## src/rtl/fp_add_arbiter.sv

```systemverilog
`default_nettype none
// ============================================================================
// Module      : fp_add_arbiter
// Description : Round-robin arbiter/sequencer sharing one single-precision
//               floating-point adder among NUM_REQ requesters. One operand
//               pair is accepted at a time (valid/ready), held on the adder
//               inputs until the adder finishes or a timeout expires, and the
//               captured sum and flags are returned to the winning requester
//               through a response handshake.
// Ports       : clk, rst_n           - clock, asynchronous active-low reset
//               req_valid/req_ready  - per-requester operand handshake
//               req_a/req_b          - packed operands, requester i at [32i+:32]
//               rsp_valid/rsp_ready  - per-requester result handshake
//               rsp_sum, rsp_*flags  - captured result (shared bus)
//               adder_a/adder_b      - operands held towards the adder
//               adder_sum/finish/... - adder result and status
//               busy                 - high whenever not idle
//               grant_id             - index of current or last owner
// Revision    : 1.0 - initial release
// ============================================================================
module fp_add_arbiter #(
    parameter int NUM_REQ    = 4,
    parameter int ADDER_WAIT = 2,
    parameter int TIMEOUT    = 15
) (
    input  logic                       clk,
    input  logic                       rst_n,
    input  logic [NUM_REQ-1:0]         req_valid,
    output logic [NUM_REQ-1:0]         req_ready,
    input  logic [32*NUM_REQ-1:0]      req_a,
    input  logic [32*NUM_REQ-1:0]      req_b,
    output logic [NUM_REQ-1:0]         rsp_valid,
    input  logic [NUM_REQ-1:0]         rsp_ready,
    output logic [31:0]                rsp_sum,
    output logic                       rsp_overflow,
    output logic                       rsp_underflow,
    output logic                       rsp_timeout,
    output logic [31:0]                adder_a,
    output logic [31:0]                adder_b,
    input  logic [31:0]                adder_sum,
    input  logic                       adder_finish,
    input  logic                       adder_overflow,
    input  logic                       adder_underflow,
    output logic                       busy,
    output logic [$clog2(NUM_REQ)-1:0] grant_id
);

    localparam int         ID_W    = $clog2(NUM_REQ);
    localparam logic [1:0] ST_IDLE = 2'd0;
    localparam logic [1:0] ST_WAIT = 2'd1;
    localparam logic [1:0] ST_RESP = 2'd2;
    localparam logic [7:0] CNT_MIN = 8'(ADDER_WAIT);
    localparam logic [7:0] CNT_MAX = 8'(TIMEOUT);

    logic [1:0]         state;
    logic [1:0]         next_state;
    logic [ID_W-1:0]    last_grant;
    logic [ID_W-1:0]    pick_id;
    logic               pick_found;
    int                 rr_idx;
    logic [7:0]         wait_cnt;
    logic [31:0]        opa_arr [NUM_REQ];
    logic [31:0]        opb_arr [NUM_REQ];
    logic [NUM_REQ-1:0] grant_onehot;
    logic               accept;
    logic               capture;
    logic               release_rsp;

    generate
        for (genvar gi = 0; gi < NUM_REQ; gi++) begin : g_unpack
            assign opa_arr[gi] = req_a[32*gi +: 32];
            assign opb_arr[gi] = req_b[32*gi +: 32];
        end
    endgenerate

    // Round-robin search starting one past the last served requester, so the
    // previous owner has the lowest priority on the next arbitration.
    always_comb begin
        pick_found = 1'b0;
        pick_id    = '0;
        rr_idx     = 0;
        for (int k = 1; k <= NUM_REQ; k++) begin
            rr_idx = int'(last_grant) + k;
            if (rr_idx >= NUM_REQ) begin
                rr_idx = rr_idx - NUM_REQ;
            end
            if (!pick_found && req_valid[ID_W'(rr_idx)]) begin
                pick_found = 1'b1;
                pick_id    = ID_W'(rr_idx);
            end
        end
    end

    assign grant_onehot = {{(NUM_REQ-1){1'b0}}, 1'b1} << grant_id;

    // Capture on a finished result once the minimum hold has elapsed, or
    // unconditionally when the wait budget is exhausted.
    assign accept      = (state == ST_IDLE) && pick_found;
    assign capture     = (state == ST_WAIT) &&
                         (((wait_cnt >= CNT_MIN) && adder_finish) || (wait_cnt == CNT_MAX));
    assign release_rsp = (state == ST_RESP) && rsp_ready[grant_id];

    // State register
    always_ff @(posedge clk or negedge rst_n) begin
        if (!rst_n) begin
            state <= ST_IDLE;
        end else begin
            state <= next_state;
        end
    end

    // Next-state logic
    always_comb begin
        next_state = state;
        case (state)
            ST_IDLE: if (accept)      next_state = ST_WAIT;
            ST_WAIT: if (capture)     next_state = ST_RESP;
            ST_RESP: if (release_rsp) next_state = ST_IDLE;
            default:                  next_state = ST_IDLE;
        endcase
    end

    // Output logic
    always_comb begin
        req_ready = '0;
        if (accept) begin
            req_ready[pick_id] = 1'b1;
        end
        busy = (state != ST_IDLE);
    end

    // Datapath: operand hold, wait counter, result capture, ownership
    always_ff @(posedge clk or negedge rst_n) begin
        if (!rst_n) begin
            adder_a       <= '0;
            adder_b       <= '0;
            grant_id      <= '0;
            last_grant    <= ID_W'(NUM_REQ - 1);
            wait_cnt      <= '0;
            rsp_valid     <= '0;
            rsp_sum       <= '0;
            rsp_overflow  <= 1'b0;
            rsp_underflow <= 1'b0;
            rsp_timeout   <= 1'b0;
        end else begin
            if (accept) begin
                adder_a  <= opa_arr[pick_id];
                adder_b  <= opb_arr[pick_id];
                grant_id <= pick_id;
                wait_cnt <= 8'd1;
            end else if (state == ST_WAIT) begin
                wait_cnt <= wait_cnt + 8'd1;
            end

            if (capture) begin
                rsp_sum       <= adder_sum;
                rsp_overflow  <= adder_overflow;
                rsp_underflow <= adder_underflow;
                rsp_timeout   <= ~adder_finish;
                rsp_valid     <= grant_onehot;
            end

            if (release_rsp) begin
                rsp_valid  <= '0;
                last_grant <= grant_id;
            end
        end
    end

endmodule
`default_nettype wire

```

## config.mk

```make
export PLATFORM = asap7
export DESIGN_NAME = fp_add_arbiter
export DESIGN_NICKNAME = d
export VERILOG_FILES = /design/src/rtl/fp_add_arbiter.sv
export SDC_FILE = /design/constraint.sdc
export NUM_CORES = 1
export LEC_CHECK = 0
export CORE_ASPECT_RATIO = 1.4
export CORE_MARGIN = 0.75
export CORE_UTILIZATION = 55
export CORNER = TC
export CTS_CLUSTER_DIAMETER = 5
export DETAILED_ROUTE_END_ITERATION = 6
export DONT_BUFFER_PORTS = 1
export GPL_ROUTABILITY_DRIVEN = 0
export PLACE_DENSITY_LB_ADDON = 0.08
export SLEW_MARGIN = 20
export SYNTH_ARGS = -nofsm -noshare
export SYNTH_HDL_FRONTEND = slang
export SYNTH_SLANG_ARGS = --single-unit
```

## constraint.sdc

```tcl
# times in ps, capacitances in fF
create_clock -name clk -period 410 [get_ports clk]
set_input_delay 41 -clock clk [delete_from_list [all_inputs] [get_ports clk]]
set_output_delay 41 -clock clk [all_outputs]
set_load 1 [all_outputs]
```

==> results of run 1 <==
how the worst max path moves through the flow:
stage	cells after the start	from	end	slack, ps
after CTS	5	last_grant[0]	req_ready[2]	0.2
after detailed placement	6	last_grant[1]	adder_b[15]	51
final	5	last_grant[1]	req_ready[2]	13
after floorplan	6	last_grant[1]	req_ready[2]	109
after global routing	5	last_grant[1]	req_ready[2]	-0.8
after global placement	6	last_grant[1]	adder_b[11]	58
repair_timing:
action | CTS | global route
endpoints found under the hold margin | 217 | 1
hold buffers | 239 | 1
setup buffers | 1 | 6
gates cloned | 2 | 1
setup endpoints to repair | 3 | 4
pin swaps | 0 | 2
logic make-up after synthesis:
family | synth area share, %
XOR/XNOR | 0.198
flip-flops | 27.3
other | 0.0269
AO/OA/AOI/OAI | 32.9
buffers and inverters | 12.4
AND/OR/NAND/NOR | 27.1
where the power goes:
part | total, W | switching, W | internal (W)
combinational | 0.00180 | 0.000940 | 0.000863
clock | 0.000386 | 0.000177 | 0.000209
sequential | 0.000626 | 0.0000661 | 0.000560
layer usage:
layer | up-vias | routed length, microns | track usage, %
M2 | 7488 | 1430 | 31.0
M4 | 289 | 618 | 6.74
M6 | 2 | 0 | 0
M1 | 5027 | - | -
M3 | 1141 | 2320 | 32.7
M5 | 4 | 350 | 7.28
M7 | - | 6 | 0.177
flip-flops by register name, summed over array words and instances (netlist names):
signal	cells
adder_a	32
adder_b	32
state	2
last_grant	2
wait_cnt	8
grant_id	2
rsp_sum	32
rsp_underflow	1
rsp_valid	4
rsp_overflow	1
rsp_timeout	1
through the flow:
step	util, %	instance area (sq um)	std cells
after floorplan	-	167	1370
after global placement	55.7	163	1388
after detailed placement	55.7	163	1388
after CTS	63.8	187	1662
after global routing	64.1	188	1670
final	64.1	188	1670
synth_stat cells, types with 2 or more instances:
library cell  instances  share of area [%]
DFFASRHQNx1         117                 27
AND2x2              232                 12
OA211x2              69                5.0
NAND2x1              11               0.59
OR4x1                67                4.2
AO222x2              64                6.9
AO31x2               64                9.2
BUFx3                 8               0.43
OR2x2                 7               0.38
AND3x1               14               0.75
AO21x1               40                2.2
BUFx4f                6               0.43
AOI221x1             65                8.2
AO32x1                2               0.14
BUFx6f                3               0.27
OAI21x1               4               0.29
OR3x1                 4               0.22
OA21x2                9               0.57
AND4x1              130                8.2
INVx1               182                4.9
NOR2x1                4               0.22
BUFx2               142                6.4
final cells by class:
cell class / instances / area, sq um
fill: 1509 / 105
multi-input combinational: 797 / 98.3
sequential: 117 / 44.4
timing repair buffer: 275 / 22.0
inverter: 182 / 8.05
tie: 117 / 5.12
tap: 150 / 4.37
clock buffer: 19 / 3.75
clock inverter: 13 / 2.00
layout by cell type, fill, tap and decap left out, types with 65 or more instances in the layout:
cell	count
BUFx2	238
AND2x2	232
INVx1	179
AND4x1	130
DFFASRHQNx1	117
TIEHIx1	117
OA211x2	69
OR4x1	67
AOI221x1	65
critical path: stages, from the launching register on:
cell         delay [ps]
DFFASRHQNx1          78
INVx3                19
OA211x2              49
AOI211x1             28
BUFx12               46
AND3x1               35
==> results.py, run 1 <==
metrics = {
    "global_routing": {
        "grt_pass1_wl_mm": 7.09,
        "grt_overflow_total": 0,
        "grt_max_degree": 130,
        "grt_pass1_vias": 13073,
        "grtUsageTotal_pct": 15.9,
    },
    "sta": {
        "finalSetupViolCount": 0,
        "hold_violations": 0,
        "setup_tns_ps": 0,
        "min_period_ps": 397,
        "worst_slack_ps": 12.6,
        "holdWs_ps": 6.20,
        "fmax_ghz": 2.52,
        "relSlewSlack_pct": 20.1,
        "tightest_slew_ps": 256,
        "finalMaxSlewViolations": 0,
        "finalCritPeriodShare_pct": 96.9,
        "fin_worst_skew_ps": 4.90,
    },
    "route": {
        "routedWlPerCell_microns": 2.84,
        "vias": 13951,
        "firstDrtPassIters": 4,
        "viasPerCell": 8.35,
        "final_antenna_net_count": 0,
        "routed_wirelength_mm": 4.74,
        "drcViolationCount": 0,
        "drtIter0Drc": 317,
    },
    "floorplan": {
        "core_sq_um": 293,
        "die_w_microns": 16.0,
        "core.rowCount": 75,
        "start_util_pct": 55.4,
        "chipHeight_microns": 21.8,
        "die_area_sq_um": 350,
        "ios": 411,
    },
    "yosys": {
        "netlist_instances": 1254,
        "ys.warnings.count": 1,
        "ys.flop_type": "DFFASRHQNx1",
        "avgSynthCellArea_sq_um": 0.130,
        "synth_seq_area_share_pct": 27.3,
        "synthArstFlopShare_pct": 100,
        "yosysUniqueCellTypes": 32,
        "netlist_area_sq_um": 162,
        "synth-seq-cells": 117,
    },
    "worst_setup_path": {
        "cp.arrival_ps": 356,
        "crit_type": "reg -> out",
        "worstSetupEndpointType": "output port",
        "cp_max_fo": 77,
        "reg2reg_to": "adder_b[20]",
        "ff2ff_setup_slack_ps": 22,
        "reg2reg_from": "last_grant[1]",
        "rr_worst_depth": 8,
        "worst_ep_required_time_ps": 369,
        "crit_path_start_kind": "flip-flop",
    },
    "pwr": {
        "power_per_cell_area_nw_per_um2": 15000,
        "fin_total_pwr_w": 0.00282,
        "ir_drop_mv": 6.49,
        "p_leak_nw": 133,
    },
    "placement": {
        "hpwl_mm": 2.89,
        "io_buffers": 0,
        "dp_slack_ps": 50.6,
    },
    "clocking": {
        "htreeDepth": 4,
        "numCtsBuffers": 17,
        "cts_tree": "done",
        "cts_buffer_depth": 2,
        "clk_root_buffer_cell": "BUFx4",
        "clk_pin_slew_worst_paths_ps": 17,
        "clk_latency_ps": 85,
        "clock-sinks": 117,
    },
    "layout": {
        "area_delta_synth_final_pct": 15.7,
        "fin_nets": 1808,
        "drive_above_1_share_pct": 50.1,
        "antenna_cells": 0,
    },
    "worst_hold_path": {
        "hp-class": "in -> reg",
        "hp-start": "req_b[72]",
        "hold_end": "adder_b[8]",
        "hold_depth": 3,
    },
    "run": {
        "maxCapViolCount": 0,
    },
    "outcome": {
        "status": "complete, no violations",
    },
}
Power figures use the tool's default switching activity.
==> run 2: changes to the inputs <==
--- a/config.mk
+++ b/config.mk
@@ -13,7 +13,7 @@
 export DETAILED_ROUTE_END_ITERATION = 6
 export DONT_BUFFER_PORTS = 1
 export GPL_ROUTABILITY_DRIVEN = 0
-export PLACE_DENSITY_LB_ADDON = 0.08
+export PLACE_DENSITY = 0.73
 export SLEW_MARGIN = 20
 export SYNTH_ARGS = -nofsm -noshare
 export SYNTH_HDL_FRONTEND = slang
==> run 2 against run 1 <==
  * The run now ends with max-slew violations, negative setup slack unresolved
  * Non-clock buffer count up 2
  * Total power is 0.31% lower
  * Core utilization is 0.19 points lower
  * Hold slack worse by 0.23 ps
  * Sequential share of layout area increased by 0.070 points
  * Clock power fell by 2%
  * Largest cell class unchanged
  * Critical path type is now reg -> reg
  * Final area is 0.29% lower
==> results.py, run 2 (synthesized netlist as in run 1, its figures left out) <==
metrics = {
    "worst_setup_path": {
        "worstSetupEndpointType": "flip-flop",
        "crit_path_start_kind": "flip-flop",
        "cp_max_fo": 143,
        "cp.arrival_ps": 562,
        "crit_type": "reg -> reg",
        "ff2ff_setup_slack_ps": -74,
        "worst_ep_required_time_ps": 488,
    },
    "pwr": {
        "ir_drop_mv": 6.94,
        "power_per_cell_area_nw_per_um2": 15000,
        "p_leak_nw": 133,
    },
    "layout": {
        "biggestRegsByFlops": "adder_a x32, adder_b x32, rsp_sum x32",
        "area_delta_synth_final_pct": 15.3,
        "register_area_sq_um": 44.4,
        "antenna_cells": 0,
        "nFillCells": 1406,
        "layout_common_cells": "BUFx2 (242), AND2x2 (232), INVx1 (179)",
        "multiInputGateArea_sq_um": 97.9,
        "fin_cells": 1670,
        "final_common_cell": "BUFx2",
        "fin_nets": 1808,
        "drive_above_1_share_pct": 50.2,
    },
    "sta": {
        "fin_worst_skew_ps": 5.03,
        "tightest_slew_ps": 434,
        "finalCritPeriodShare_pct": 118,
        "setup_tns_ps": -1857,
        "finalSetupViolCount": 53,
        "min_period_ps": 484,
        "fmax_ghz": 2.07,
        "hold_violations": 0,
        "worst_slack_ps": -73.6,
        "relSlewSlack_pct": -35.6,
        "finalMaxSlewViolations": 88,
    },
    "clocking": {
        "clk_root_buffer_cell": "BUFx4",
        "clk_latency_ps": 86,
        "cts_tree": "done",
        "htreeDepth": 4,
        "cts_buffer_depth": 2,
        "clock-sinks": 117,
        "numCtsBuffers": 17,
        "clk_pin_slew_worst_paths_ps": 16,
    },
    "global_routing": {
        "grt_pass1_vias": 12946,
        "grtUsageTotal_pct": 15.3,
        "grt_overflow_total": 0,
        "grt_pass1_wl_mm": 6.89,
        "grt_max_degree": 144,
    },
    "floorplan": {
        "core.rowCount": 75,
        "die_area_sq_um": 350,
        "die_w_microns": 16.0,
        "ios": 411,
        "start_util_pct": 55.4,
        "chipHeight_microns": 21.8,
        "core_sq_um": 293,
    },
    "outcome": {
        "violations": "max-slew violations, negative setup slack",
        "status": "finished with violations",
    },
    "placement": {
        "hpwl_mm": 2.84,
        "dp_cells": 1392,
        "io_buffers": 0,
    },
    "route": {
        "drtIter0Drc": 292,
        "routedWlPerCell_microns": 2.72,
        "firstDrtPassIters": 4,
        "final_antenna_net_count": 0,
        "viasPerCell": 8.36,
        "drcViolationCount": 0,
        "routed_wirelength_mm": 4.54,
        "vias": 13954,
    },
    "run": {
        "maxCapViolCount": 0,
    },
    "worst_hold_path": {
        "hp-class": "in -> reg",
    },
}
==> run 2: cell types whose count changed in the layout (fill, tap and decap cells not counted), sizes merged <==
cell,previous run,this run
AO211,2,1
AO221,2,1
BUF,294,297
CKINVDC,3,1
INV,192,193
==> run 2: metrics by stage <==
stage / cell area, sq um / util (%) / power (W) / hold WS [ps] / worst slack (ps)
5_1_grt: 187 / 63.9 / 0.00289 / 0.236 / -0.999
6_report: 187 / 63.9 / 0.00281 / 5.97 / -73.6
2_1_floorplan: 167 / - / 0.00204 / 14.3 / 109
4_1_cts: 186 / 63.6 / 0.00276 / 1.77 / 1.82
3_5_place_dp: 163 / 55.7 / 0.00212 / 21.2 / 66.7
3_3_place_gp: 163 / 55.7 / 0.00211 / 21.4 / 72.1
==> run 2: cell type report <==
cell class / count / share of cell area (%)
repair buffers: 277 / 11.9
tie cells: 117 / 2.73
well taps: 150 / 2.34
clock inverters: 12 / 0.716
inverters: 182 / 4.30
flip-flops and latches: 117 / 23.7
clock buffers: 20 / 2.11
multi-input cells: 795 / 52.3
==> run 2: worst max-delay path, stage by stage, from the launching register on <==
cell and delay, ps:
DFFASRHQNx1 86, AND3x1 32, BUFx10 33, OA211x2 132
OR4x1 39, BUFx2 20
==> run 2: routing by layer <==
metal	vias to the layer above	track usage [%]	routed length (microns)
M6	0	0	0
M1	5020	-	-
M4	294	6.25	658
M7	-	0	0
M3	1277	30.9	2180
M2	7361	30.8	1350
M5	2	7.31	354
==> run 2: what timing repair did <==
action,in CTS,in global routing
cloned,0,0
hold buffers,238,5
setup endpoints to repair,4,4
pin swaps,0,2
endpoints found under the hold margin,217,20
setup buffers,0,3
==> run 2: final timing paths <==
kind / from / end / cells past startpoint
max: state[1] / adder_b[3] / 5
min: req_a[66] / adder_a[2] / 3
max in group asynchronous: rst_n / adder_b[26] / 5
min in group asynchronous: rst_n / adder_a[18] / 4
max reg2reg: state[1] / adder_b[3] / 5
min reg2reg: wait_cnt[7] / wait_cnt[7] / 1
==> run 2: power breakdown <==
group          switching [W]  leakage (nW)  total, W  internal [W]
combinational       0.000931           106   0.00180      0.000868
clock               0.000166          7.25  0.000380      0.000214
sequential         0.0000669          19.7  0.000627      0.000560
